**config.mk**
```make
export PLATFORM = asap7
export DESIGN_NAME = pattern_sweep_gen_flat
export DESIGN_NICKNAME = d
export VERILOG_FILES = /design/src/rtl/pattern_sweep_pkg.sv /design/src/rtl/pattern_sweep_gen_if.sv /design/src/rtl/pattern_lfsr.sv /design/src/rtl/pattern_sweep_gen.sv /design/src/flat_wrapper.sv
export SDC_FILE = /design/constraint.sdc
export NUM_CORES = 1
export LEC_CHECK = 0
export ABC_AREA = 1
export BUFFER_PORTS_ARGS = -buffer_cell BUFx4_ASAP7_75t_R
export CORE_MARGIN = 1.5
export CORE_UTILIZATION = 25
export CORNER = BC
export DETAILED_ROUTE_END_ITERATION = 6
export PLACE_DENSITY = 0.44
export SLEW_MARGIN = 20
export SYNTH_ARGS = -nofsm -noshare
export SYNTH_HDL_FRONTEND = slang
export SYNTH_SLANG_ARGS = --single-unit
```
**constraint.sdc**
```tcl
# times in ps, capacitances in fF
create_clock -name clk -period 540 [get_ports clk]
set_input_delay 108 -clock clk [delete_from_list [all_inputs] [get_ports clk]]
set_output_delay 108 -clock clk [all_outputs]
set_load 5 [all_outputs]
```
**src/rtl/pattern_sweep_pkg.sv**
```systemverilog
// Shared types and helpers for the pattern sweep generator.
// Mode and FSM encodings plus the Gray-code helper used by the vector mux.
package pattern_sweep_pkg;

    typedef enum logic [1:0] {
        MODE_BIN  = 2'd0,
        MODE_GRAY = 2'd1,
        MODE_WALK = 2'd2,
        MODE_LFSR = 2'd3
    } mode_e;

    typedef enum logic [1:0] {
        S_IDLE,
        S_RUN,
        S_DONE
    } state_e;

    localparam int unsigned MaxWidth = 16;

    function automatic logic [MaxWidth-1:0] gray_of(input logic [MaxWidth-1:0] idx);
        return idx ^ (idx >> 1);
    endfunction

endpackage

```
**src/rtl/pattern_sweep_gen_if.sv**
```systemverilog
// Control/stimulus bundle between a sweep controller (master) and the generator (slave).
interface pattern_sweep_gen_if #(
    parameter int unsigned WIDTH  = 3,
    parameter int unsigned HOLD_W = 8
);
    logic              start;
    logic              stop;
    logic [1:0]        mode;
    logic              loop;
    logic [HOLD_W-1:0] hold;
    logic [WIDTH-1:0]  vec;
    logic              vec_valid;
    logic [WIDTH-1:0]  idx;
    logic              busy;
    logic              done;

    modport master (
        output start, stop, mode, loop, hold,
        input  vec, vec_valid, idx, busy, done
    );

    modport slave (
        input  start, stop, mode, loop, hold,
        output vec, vec_valid, idx, busy, done
    );
endinterface

```
**src/rtl/pattern_lfsr.sv**
```systemverilog
// Fibonacci-style shift-left LFSR with synchronous load of the seed and single-step advance.
// A zero seed would lock up, so it is replaced by 1.
module pattern_lfsr #(
    parameter int unsigned      WIDTH = 3,
    parameter logic [WIDTH-1:0] TAPS  = WIDTH'(3'b110),
    parameter logic [WIDTH-1:0] SEED  = WIDTH'(1)
) (
    input  logic             clk,
    input  logic             rst,
    input  logic             load_i,
    input  logic             step_i,
    output logic [WIDTH-1:0] q_o
);
    localparam logic [WIDTH-1:0] Start = (SEED == '0) ? WIDTH'(1) : SEED;

    logic [WIDTH-1:0] q_q, q_d;

    always_comb begin
        q_d = q_q;
        if (load_i) begin
            q_d = Start;
        end else if (step_i) begin
            q_d = {q_q[WIDTH-2:0], ^(q_q & TAPS)};
        end
    end

    always_ff @(posedge clk) begin
        if (rst) begin
            q_q <= Start;
        end else begin
            q_q <= q_d;
        end
    end

    assign q_o = q_q;
endmodule

```
**src/rtl/pattern_sweep_gen.sv**
```systemverilog
// Exhaustive stimulus sweep generator: binary, Gray, walking-one and (with PATTERN_LFSR_EN) LFSR
// orderings, each vector held hold+1 cycles, with start/stop/done handshake.
module pattern_sweep_gen
    import pattern_sweep_pkg::*;
#(
    parameter int unsigned      WIDTH  = 3,
    parameter int unsigned      HOLD_W = 8,
    parameter logic [WIDTH-1:0] TAPS   = WIDTH'(3'b110),
    parameter logic [WIDTH-1:0] SEED   = WIDTH'(1)
) (
    input logic               clk,
    input logic               rst,
    pattern_sweep_gen_if.slave bus_io
);
    state_e            state_q, state_d;
    mode_e             mode_q, mode_d, mode_in;
    logic              loop_q, loop_d;
    logic [HOLD_W-1:0] hold_q, hold_d, cnt_q, cnt_d;
    logic [WIDTH-1:0]  idx_q, idx_d, vec_q, vec_d;
    logic [WIDTH-1:0]  last_idx, vec_out;
    logic              lfsr_load, lfsr_step;

    function automatic logic [WIDTH-1:0] pat_of(input mode_e m, input logic [WIDTH-1:0] i);
        case (m)
            MODE_GRAY: pat_of = WIDTH'(gray_of(MaxWidth'(i)));
            MODE_WALK: pat_of = WIDTH'(1) << i;
            default:   pat_of = i;
        endcase
    endfunction

    always_comb begin
        mode_in = mode_e'(bus_io.mode);
`ifndef PATTERN_LFSR_EN
        if (mode_in == MODE_LFSR) mode_in = MODE_BIN;
`endif
    end

    always_comb begin
        case (mode_q)
            MODE_WALK: last_idx = WIDTH'(WIDTH - 1);
            MODE_LFSR: last_idx = WIDTH'(2 ** WIDTH - 2);
            default:   last_idx = {WIDTH{1'b1}};
        endcase
    end

    always_comb begin
        state_d   = state_q;
        mode_d    = mode_q;
        loop_d    = loop_q;
        hold_d    = hold_q;
        cnt_d     = cnt_q;
        idx_d     = idx_q;
        vec_d     = vec_q;
        lfsr_load = 1'b0;
        lfsr_step = 1'b0;
        case (state_q)
            S_IDLE: begin
                if (bus_io.start && !bus_io.stop) begin
                    state_d   = S_RUN;
                    mode_d    = mode_in;
                    loop_d    = bus_io.loop;
                    hold_d    = bus_io.hold;
                    cnt_d     = bus_io.hold;
                    idx_d     = '0;
                    vec_d     = pat_of(mode_in, '0);
                    lfsr_load = 1'b1;
                end
            end
            S_RUN: begin
                if (bus_io.stop) begin
                    state_d = S_IDLE;
                    idx_d   = '0;
                end else if (cnt_q != '0) begin
                    cnt_d = cnt_q - HOLD_W'(1);
                end else if (idx_q == last_idx) begin
                    // Looping restarts in the same cycle so the stream has no gap.
                    if (loop_q) begin
                        idx_d     = '0;
                        cnt_d     = hold_q;
                        vec_d     = pat_of(mode_q, '0);
                        lfsr_load = 1'b1;
                    end else begin
                        state_d = S_DONE;
                    end
                end else begin
                    idx_d     = idx_q + WIDTH'(1);
                    cnt_d     = hold_q;
                    vec_d     = pat_of(mode_q, idx_q + WIDTH'(1));
                    lfsr_step = 1'b1;
                end
            end
            S_DONE:  state_d = S_IDLE;
            default: state_d = S_IDLE;
        endcase
    end

    always_ff @(posedge clk) begin
        if (rst) begin
            state_q <= S_IDLE;
            mode_q  <= MODE_BIN;
            loop_q  <= 1'b0;
            hold_q  <= '0;
            cnt_q   <= '0;
            idx_q   <= '0;
            vec_q   <= '0;
        end else begin
            state_q <= state_d;
            mode_q  <= mode_d;
            loop_q  <= loop_d;
            hold_q  <= hold_d;
            cnt_q   <= cnt_d;
            idx_q   <= idx_d;
            vec_q   <= vec_d;
        end
    end

`ifdef PATTERN_LFSR_EN
    logic [WIDTH-1:0] lfsr_q;

    pattern_lfsr #(
        .WIDTH(WIDTH),
        .TAPS (TAPS),
        .SEED (SEED)
    ) u_lfsr (
        .clk   (clk),
        .rst   (rst),
        .load_i(lfsr_load),
        .step_i(lfsr_step),
        .q_o   (lfsr_q)
    );

    assign vec_out = (mode_q == MODE_LFSR) ? lfsr_q : vec_q;
`else
    logic unused_lfsr;
    assign unused_lfsr = ^{TAPS, SEED, lfsr_load, lfsr_step};
    assign vec_out     = vec_q;
`endif

    assign bus_io.vec       = vec_out;
    assign bus_io.idx       = idx_q;
    assign bus_io.vec_valid = (state_q == S_RUN);
    assign bus_io.busy      = (state_q == S_RUN);
    assign bus_io.done      = (state_q == S_DONE);
endmodule

```
**src/flat_wrapper.sv**
```systemverilog
// flat-port wrapper written by rule: the top's interface ports become plain ports
module pattern_sweep_gen_flat import pattern_sweep_pkg::*;
#(
    parameter int unsigned      WIDTH  = 3,
    parameter int unsigned      HOLD_W = 8,
    parameter logic [WIDTH-1:0] TAPS   = WIDTH'(3'b110),
    parameter logic [WIDTH-1:0] SEED   = WIDTH'(1)
)
  (clk, rst, bus_io_start, bus_io_stop, bus_io_mode, bus_io_loop, bus_io_hold, bus_io_vec, bus_io_vec_valid, bus_io_idx, bus_io_busy, bus_io_done);
  pattern_sweep_gen_if #(.WIDTH(WIDTH), .HOLD_W(HOLD_W)) bus_io_i ();
  input logic clk;
  input logic rst;
  input wire logic [$bits(bus_io_i.start)-1:0] bus_io_start;
  input wire logic [$bits(bus_io_i.stop)-1:0] bus_io_stop;
  input wire logic [$bits(bus_io_i.mode)-1:0] bus_io_mode;
  input wire logic [$bits(bus_io_i.loop)-1:0] bus_io_loop;
  input wire logic [$bits(bus_io_i.hold)-1:0] bus_io_hold;
  output wire logic [$bits(bus_io_i.vec)-1:0] bus_io_vec;
  output wire logic [$bits(bus_io_i.vec_valid)-1:0] bus_io_vec_valid;
  output wire logic [$bits(bus_io_i.idx)-1:0] bus_io_idx;
  output wire logic [$bits(bus_io_i.busy)-1:0] bus_io_busy;
  output wire logic [$bits(bus_io_i.done)-1:0] bus_io_done;
  assign bus_io_i.start = bus_io_start;
  assign bus_io_i.stop = bus_io_stop;
  assign bus_io_i.mode = bus_io_mode;
  assign bus_io_i.loop = bus_io_loop;
  assign bus_io_i.hold = bus_io_hold;
  assign bus_io_vec = bus_io_i.vec;
  assign bus_io_vec_valid = bus_io_i.vec_valid;
  assign bus_io_idx = bus_io_i.idx;
  assign bus_io_busy = bus_io_i.busy;
  assign bus_io_done = bus_io_i.done;
  pattern_sweep_gen #(.WIDTH(WIDTH), .HOLD_W(HOLD_W), .TAPS(TAPS), .SEED(SEED)) u_core (.clk(clk), .rst(rst), .bus_io(bus_io_i));
endmodule
```
==> qor.txt, run 1 <==
Core Area: 106 um^2
Tot GR Track Use: 3.72%
syn_area_per_cell: 0.119 um^2
synthesized net count: 244
cell area after synthesis: 27.2 um^2
RSZ-0062 raised after global routing: no
status: complete, no violations
post-DP HPWL: 414 um
Primary FF master, synth: DFFHQNx1
worst flop-to-flop path startpoint: u_core.cnt_q[0]
clk slew on worst S/H paths: 35 ps
Final Hold Vio Count: 0
Via density: 5.52
total gr overflow: 0
Worst-Skew Late Latency: 38 ps
Slew headroom: 63.6%
Worst setup SP type: flip-flop
total negative slack: 0 ps
Num Clock Sinks: 27
Layout area overhead: 15.2%
most frequent cells after synthesis: 32 x NOR2x1, 31 x INVx1, 27 x DFFHQNx1
top sig layer: M5
Initial Util: 25.5%
kind of critical path: flip-flop to output port
Synth Instances: 229
CTS tree: built
largest area contributor in the netlist: DFFHQNx1
worst reg2reg endpoint: u_core.cnt_q[5]
hold_sp: u_core.hold_q[2]
hold path endpoint: u_core.hold_q[2]
top-area cell type share of the netlist area: 29.0%
setup ws final: 233 ps
maximum VDD drop: 0.00146 V
routed wl M3: 237 um
htree depth: 1
crit-path max cell delay: 60 ps
Slew Limit Fails: 0
root buffer cell: BUFx2
post-placement cell count: 320
layout cell share with drive strength beyond 1: 31.5%
largest net degree at the start of global routing: 19
Final setup viols: 0
post-layout util: 29.4%
crit share post-route: 56.8%
count leader, synth: NOR2x1
Setup Buffers After CTS: 0
chip width: 13.4 um
final net count: 264
Worst Reg-to-Reg Cells: 6
CTS Buffer Depth: 2
DR vias: 1788
Post-synth ARST share: 0%
CP Cell Sequence: INVx1 > NOR2x2 > BUFx4
Leak: 18.5 nW
f_max: 3260 MHz
Reg2Reg Setup Slack: 309 ps
crit end category: output port
Cell Rows: 38
First-pass DRT Iterations: 4
overall power: 0.000174 W
Antenna Cells: 0
vias in the first global route: 1756
Final Critical Period: 307 ps
Die Y: 13.4 um
total CTS buffers: 3
IO Port Bufs: 23
Max Cap Viol: 0
Die Area: 180 um^2
post-cts sizing count: 0
M4 WL post-DR: 33 um
skew final: 2.95 ps
main area contributors after synthesis: DFFHQNx1 29%, NOR2x1 10%, NAND2x1 8.0%
Seq/Total Area, Yosys: 29.0%
fillcell total: 517
WP data required: 432 ps
Data arrival, critical path: 199 ps
Yosys reg bits: 27
io pins: 24
hold-critical path depth: 2
Synth cell types: 32
drt drc: 0
DRT M2 WL: 251 um
GP Congestion: 0.514
antenna viol nets, final: 0
Final Non-Filler Cells: 324
Least-Margin Pin Slew: 117 ps
1st-iter DRT viols: 12
average wire per standard cell: 1.64 um
P per Cell Area: 5570 mW/mm^2
synth warn: 1
drt total wl: 531 um
# hold bufs at CTS: 0
min-delay worst type: flip-flop to flip-flop
global-route wire length before repair: 869 um
dpl ws: 250 ps
worst-path maximum fanout: 18
Crit-path slowest cell: DFFHQNx1
[worst max-delay path, delay by kind of cell (launching register included)]
kind / cells / cell delay (ps)
DFF: 1 / 60
buffers and inverters: 2 / 61
and+or+nand+nor: 1 / 35
[cells in the final DEF, fill, tap and decap left out]
cell	synthesis	final
OA21x2	20	20
BUFx2	4	4
AND5x1	1	1
AND3x1	2	2
AO21x1	16	16
AOI21x1	13	13
BUFx4	0	23
XNOR2x2	2	2
OAI21x1	16	16
OR3x1	1	1
INVx4	1	1
NOR2x2	4	4
INVx3	1	1
NAND2x2	4	4
OR2x2	1	1
NOR2x1	32	32
OA22x2	1	1
INVx1	31	31
NAND3x1	2	2
AND2x2	4	4
XNOR2x1	1	1
NAND2x1	25	25
AO21x2	1	1
NAND3x2	2	2
DFFHQNx1	27	27
OAI22x1	2	2
OA211x2	5	5
XOR2x2	3	3
AOI22x1	1	1
INVx2	2	2
[power by group]
group / internal, W / switching, W
clock: 0.0000100 / 0.0000242
combinational: 0.0000237 / 0.0000306
sequential: 0.0000809 / 0.00000476
total: 0.000115 / 0.0000596
[worst max path at each step]
stage | startpoint | end | depth (start not counted)
floorplan | u_core.state_q[1] | bus_io_vec_valid | 5
global placement | bus_io_stop | u_core.mode_q[0] | 7
detailed placement | bus_io_stop | u_core.mode_q[0] | 7
CTS | u_core.state_q[1] | bus_io_busy | 3
global route | u_core.state_q[1] | bus_io_busy | 3
finish | u_core.state_q[1] | bus_io_busy | 3
[per-stage QoR]
stage,hold slack [ps],instance area (um^2)
after global placement,46.4,31.0
after detailed placement,45.8,31.0
after floorplan,45.0,27.2
after global routing,49.5,31.3
after CTS,47.8,31.3
final,47.7,31.3
[metal layers]
| metal | track usage, % | up-vias |
|---|---|---|
| M1 | - | 772 |
| M2 | 9.35 | 951 |
| M3 | 6.87 | 52 |
| M4 | 1.32 | 13 |
| M5 | 0.564 | 0 |
| M6 | 0 | 0 |
| M7 | 0 | - |
[layout make-up]
class	instances	area (um^2)	share of cell area (%)
Tap cell	76	2.22	7.08
Multi-Input combinational cell	159	16.9	54.1
Inverter	35	1.63	5.22
Timing Repair Buffer	23	2.35	7.50
Clock buffer	4	0.292	0.932
Sequential cell	27	7.87	25.2
[state kept, by name, indices dropped and copies added, names as in the netlist]
name	count
u_core.mode_q	2
u_core.loop_q	1
u_core.hold_q	8
u_core.bus_io.idx	3
u_core.cnt_q	8
u_core.state_q	2
u_core.bus_io.vec	3
[logic make-up (layout without fill, tap and decap cells)]
logic type	Yosys count	in the layout	share of synthesized area [%]
and+or+nand+nor	78	78	29.0
AOI/OAI and AO/OA	75	75	29.8
buffers and inverters	43	62	8.69
DFF	27	27	29.0
xor gates and xnor gates	6	6	3.59
Note: power is estimated with default switching activity, not from simulation.
==> inputs of run 2 (changes only) <==
clock period = 294 ps   (was 540 ps; I/O delays follow)
==> qor.txt, run 2 (synthesized netlist as in run 1, its figures left out) <==
status: complete, no violations (unchanged)
vias in the first global route: 1778 (was 1756)
worst flop-to-flop path startpoint: u_core.cnt_q[0] (unchanged)
Leak: 18.6 nW (was 18.5 nW)
Worst-Skew Late Latency: 39 ps (was 38 ps)
drt total wl: 543 um (was 531 um)
Via density: 5.64 (was 5.52)
antenna viol nets, final: 0 (unchanged)
P per Cell Area: 10300 mW/mm^2 (was 5570 mW/mm^2)
total CTS buffers: 3 (unchanged)
Die Area: 180 um^2 (unchanged)
chip width: 13.4 um (unchanged)
Final Hold Vio Count: 0 (unchanged)
clk slew on worst S/H paths: 36 ps (was 35 ps)
Setup crit end: bus_io_busy (unchanged)
most common cell after layout, fill and taps aside: NOR2x1 (unchanged)
io pins: 24 (unchanged)
total negative slack: 0 ps (unchanged)
Setup Buffers After CTS: 0 (unchanged)
Reg2Reg Setup Slack: 68 ps (was 309 ps)
root buffer cell: BUFx2 (unchanged)
Final setup viols: 0 (unchanged)
Slew Limit Fails: 0 (unchanged)
Least-Margin Pin Slew: 111 ps (was 117 ps)
hold_sp: rst (was u_core.hold_q[2])
CTS Buffer Depth: 2 (unchanged)
WP data required: 235 ps (was 432 ps)
post-layout util: 29.5% (was 29.4%)
post-DP HPWL: 420 um (was 414 um)
kind of critical path: flip-flop to output port (unchanged)
most frequent cells in the layout: 32 x NOR2x1, 31 x INVx1, 27 x DFFHQNx1 (unchanged)
post-cts sizing count: 0 (unchanged)
global-route wire length before repair: 885 um (was 869 um)
worst reg2reg endpoint: u_core.cnt_q[5] (unchanged)
# hold bufs at CTS: 0 (unchanged)
f_max: 3860 MHz
Core Area: 106 um^2 (unchanged)
IO Port Bufs: 23 (unchanged)
min-delay worst type: input port to flip-flop (was flip-flop to flip-flop)
final net count: 265 (was 264)
skew final: 2.96 ps (was 2.95 ps)
DR vias: 1832 (was 1788)
First-pass DRT Iterations: 2 (was 4)
layout cell share with drive strength beyond 1: 31.7% (was 31.5%)
Final Critical Period: 259 ps
RSZ-0062 raised after global routing: no (unchanged)
1st-iter DRT viols: 33 (was 12)
CTS tree: built (unchanged)
Worst Reg-to-Reg Cells: 6 (unchanged)
Tot GR Track Use: 3.77% (was 3.72%)
crit path from: u_core.state_q[1] (unchanged)
largest net degree at the start of global routing: 19 (unchanged)
total gr overflow: 0 (unchanged)
GP Congestion: 0.509 (was 0.514)
crit share post-route: 88.1%
worst-path maximum fanout: 18 (unchanged)
Worst setup SP type: flip-flop (unchanged)
Max Cap Viol: 0 (unchanged)
Cell Rows: 38 (unchanged)
Largest regs: u_core.cnt_q: 8 flops, u_core.hold_q: 8 flops (unchanged)
htree depth: 1 (unchanged)
Die Y: 13.4 um (unchanged)
maximum VDD drop: 0.00283 V (was 0.00146 V)
drt drc: 0 (unchanged)
Data arrival, critical path: 200 ps (was 199 ps)
Num Clock Sinks: 27 (unchanged)
average wire per standard cell: 1.67 um (was 1.64 um)
crit end category: output port (unchanged)
Initial Util: 25.5% (unchanged)
fillcell total: 528 (was 517)
Slew headroom: 65.3% (was 63.6%)
Layout area overhead: 15.5% (was 15.2%)
Antenna Cells: 0 (unchanged)
==> run 2: cell type report <==
class                      instances  area (um^2)  share of cell area [%]
sequential                        27         7.87                    25.1
tap                               76         2.22                    7.06
timing repair buffer              24         2.43                    7.76
inverter                          35         1.63                    5.20
clock buffer                       4        0.292                   0.929
multi-input combinational        159         16.9                    54.0
==> run 2: where the power goes <==
group / internal, W / switching, W
sequential: 0.000149 / 0.00000869
clock: 0.0000184 / 0.0000454
combinational: 0.0000439 / 0.0000568
==> run 2: worst max-delay path: stages (launching register included) <==
cell and delay [ps]:
DFFHQNx1 59, INVx1 22, NOR2x2 33, BUFx4 38
==> run 2: how the worst min path moves through the flow <==
| stage | cells past startpoint | end | slack [ps] |
|---|---|---|---|
| finish | 2 | u_core.bus_io.idx[0] | 38 |
| global route | 2 | u_core.bus_io.idx[0] | 37 |
| CTS | 2 | u_core.bus_io.idx[0] | 36 |
| detailed placement | 2 | u_core.hold_q[1] | 46 |
| global placement | 2 | u_core.hold_q[0] | 46 |
| floorplan | 2 | u_core.hold_q[0] | 45 |
==> run 2: metrics by stage <==
stage               hold slack, ps  setup WS [ps]  cells  total power [W]  instance area, um^2
floorplan                     45.0           97.5    229         0.000246                 27.2
global placement              46.0           73.8    321         0.000265                 31.1
detailed placement            45.7           70.2    321         0.000264                 31.1
CTS                           36.2           34.7    325         0.000325                 31.4
global route                  37.4           28.3    325         0.000333                 31.4
finish                        38.0           35.1    325         0.000322                 31.4
==> run 2: metal layers <==
layer	wire length [um]	vias to the layer above	global-route usage (%)
M1	-	774	-
M6	0	0	0
M7	0	-	0
M3	262	55	7.62
M2	238	992	8.79
M4	33	11	1.27
M5	9	0	0.519
==> inputs of run 3 (changes only) <==
CORE_UTILIZATION = 40   (was 25)
PLACE_DENSITY = 0.61   (was 0.44)
==> qor.txt, run 3 (synthesized netlist as in run 1, its figures left out) <==
vias in the first global route: 1752 (was 1778)
drt drc: 0 (unchanged)
chip width: 11.2 um (was 13.4 um)
root buffer cell: BUFx2 (unchanged)
routed wl M3: 231 um (was 262 um)
Psw: 0.000109 W (was 0.000111 W)
largest net degree at the start of global routing: 19 (unchanged)
hold-critical path depth: 2 (unchanged)
global-route wire length before repair: 794 um (was 885 um)
Leak: 18.6 nW (unchanged)
Max Cap Viol: 0 (unchanged)
IO Port Bufs: 23 (unchanged)
Final setup viols: 0 (unchanged)
Via density: 5.98 (was 5.64)
DRT M2 WL: 196 um (was 238 um)
post-DP HPWL: 364 um (was 420 um)
crit end category: output port (unchanged)
M4 WL post-DR: 26 um (was 33 um)
DR vias: 1847 (was 1832)
crit share post-route: 88.1% (about the same)
post-cts sizing count: 0 (unchanged)
Layout area overhead: 13.8% (was 15.5%)
Worst Reg-to-Reg Cells: 6 (unchanged)
average wire per standard cell: 1.53 um (was 1.67 um)
# hold bufs at CTS: 0 (unchanged)
sequential share of power: 49.2% (was 48.9%)
f_max: 3860 MHz (about the same)
combinational group share of total power: 31.4% (was 31.3%)
internal power: 0.000211 W (about the same)
Least-Margin Pin Slew: 111 ps (about the same)
Reg2Reg Setup Slack: 71 ps (was 68 ps)
overall power: 0.000320 W (was 0.000322 W)
P per Cell Area: 10300 mW/mm^2 (about the same)
worst reg2reg endpoint: u_core.cnt_q[5] (unchanged)
CTS tree: built (unchanged)
Core Area: 66.5 um^2 (was 106 um^2)
Worst setup SP type: flip-flop (unchanged)
Die Area: 126 um^2 (was 180 um^2)
final net count: 265 (unchanged)
hold path endpoint: u_core.bus_io.idx[0] (unchanged)
total CTS buffers: 3 (unchanged)
io pins: 24 (unchanged)
Num Clock Sinks: 27 (unchanged)
fillcell total: 373 (was 528)
status: complete, no violations (unchanged)
Antenna Cells: 0 (unchanged)
First-pass DRT Iterations: 2 (unchanged)
Tot GR Track Use: 4.83% (was 3.77%)
most frequent cells in the layout: 32 x NOR2x1, 31 x INVx1, 27 x DFFHQNx1 (unchanged)
CTS Buffer Depth: 2 (unchanged)
maximum VDD drop: 0.00231 V (was 0.00283 V)
htree depth: 1 (unchanged)
area of the multi-input gates: 16.9 um^2 (unchanged)
Largest regs: u_core.cnt_q: 8 flops, u_core.hold_q: 8 flops (unchanged)
worst flop-to-flop path startpoint: u_core.cnt_q[0] (unchanged)
antenna viol nets, final: 0 (unchanged)
GP Congestion: 0.512 (was 0.509)
Worst-Skew Late Latency: 39 ps (about the same)
Final Critical Period: 259 ps (about the same)
Initial Util: 40.9% (was 25.5%)
Clk pwr share: 19.4% (was 19.8%)
total negative slack: 0 ps (unchanged)
1st-iter DRT viols: 13 (was 33)
skew final: 3.84 ps (was 2.96 ps)
hold_sp: rst (unchanged)
Sw Ratio: 34.0% (was 34.4%)
layout cell share with drive strength beyond 1: 31.7% (unchanged)
kind of critical path: flip-flop to output port (unchanged)
Setup Buffers After CTS: 0 (unchanged)
WP data required: 235 ps (about the same)
most common cell after layout, fill and taps aside: NOR2x1 (unchanged)
RSZ-0062 raised after global routing: no (unchanged)
Final Hold Vio Count: 0 (unchanged)
Slew headroom: 65.2% (was 65.3%)
worst-path maximum fanout: 18 (unchanged)
min-delay worst type: input port to flip-flop (unchanged)
Slew Limit Fails: 0 (unchanged)
Die Y: 11.2 um (was 13.4 um)
FF/Latch Area: 7.87 um^2 (unchanged)
Cell Rows: 30 (was 38)
top sig layer: M5 (unchanged)
total gr overflow: 0 (unchanged)
clk slew on worst S/H paths: 35 ps (was 36 ps)
drt total wl: 473 um (was 543 um)
Data arrival, critical path: 200 ps (about the same)
[run 3: cell counts in the layout (fill, tap and decap cells not counted)]
Identical to the previous run, type by type.
[run 3: how the worst max path moves through the flow]
stage	start	end	slack, ps	cells past startpoint
after CTS	u_core.state_q[1]	bus_io_vec_valid	38	3
after global routing	u_core.state_q[1]	bus_io_vec_valid	31	3
after floorplan	u_core.mode_q[1]	u_core.cnt_q[5]	97	8
after global placement	u_core.cnt_q[0]	u_core.cnt_q[5]	75	6
final	u_core.state_q[1]	bus_io_busy	35	3
after detailed placement	u_core.cnt_q[0]	u_core.cnt_q[5]	71	6
[run 3: final cells by class]
type | count | area share (%)
flip-flops and latches | 27 | 25.5
repair buffers | 24 | 7.87
inverters | 35 | 5.28
clock buffers | 4 | 0.943
multi-input cells | 159 | 54.8
well taps | 60 | 5.66
[run 3: metrics by stage]
stage / instance area [um^2] / setup slack (ps) / utilization (%) / hold slack [ps] / instances
final: 30.9 / 34.9 / 46.5 / 37.1 / 309
after global routing: 30.9 / 31.1 / 46.5 / 37.1 / 309
after CTS: 30.9 / 38.4 / 46.5 / 36.7 / 309
after detailed placement: 30.6 / 70.9 / 46.1 / 46.0 / 305
after global placement: 30.6 / 74.7 / 46.1 / 45.9 / 305
after floorplan: 27.2 / 97.5 / - / 45.0 / 229
[run 3: worst max-delay path, stage by stage, from the launching register on]
cell and delay (ps):
DFFHQNx1 60, INVx1 22, NOR2x2 31, BUFx4 39
[run 3: power by group through the flow]
stage | sequential [W] | clock [W] | combinational (W)
after floorplan | 0.000162 | 0 | 0.0000845
after global placement | 0.000162 | 0 | 0.000101
after detailed placement | 0.000162 | 0 | 0.000101
after CTS | 0.000157 | 0.0000635 | 0.000101
after global routing | 0.000158 | 0.0000664 | 0.000106
final | 0.000157 | 0.0000620 | 0.000100
[run 3: routing by layer]
layer	vias to the layer above	track usage (%)
M1	774	-
M2	992	10.8
M3	64	9.76
M4	17	1.35
M5	0	1.56
M6	0	0
M7	-	0
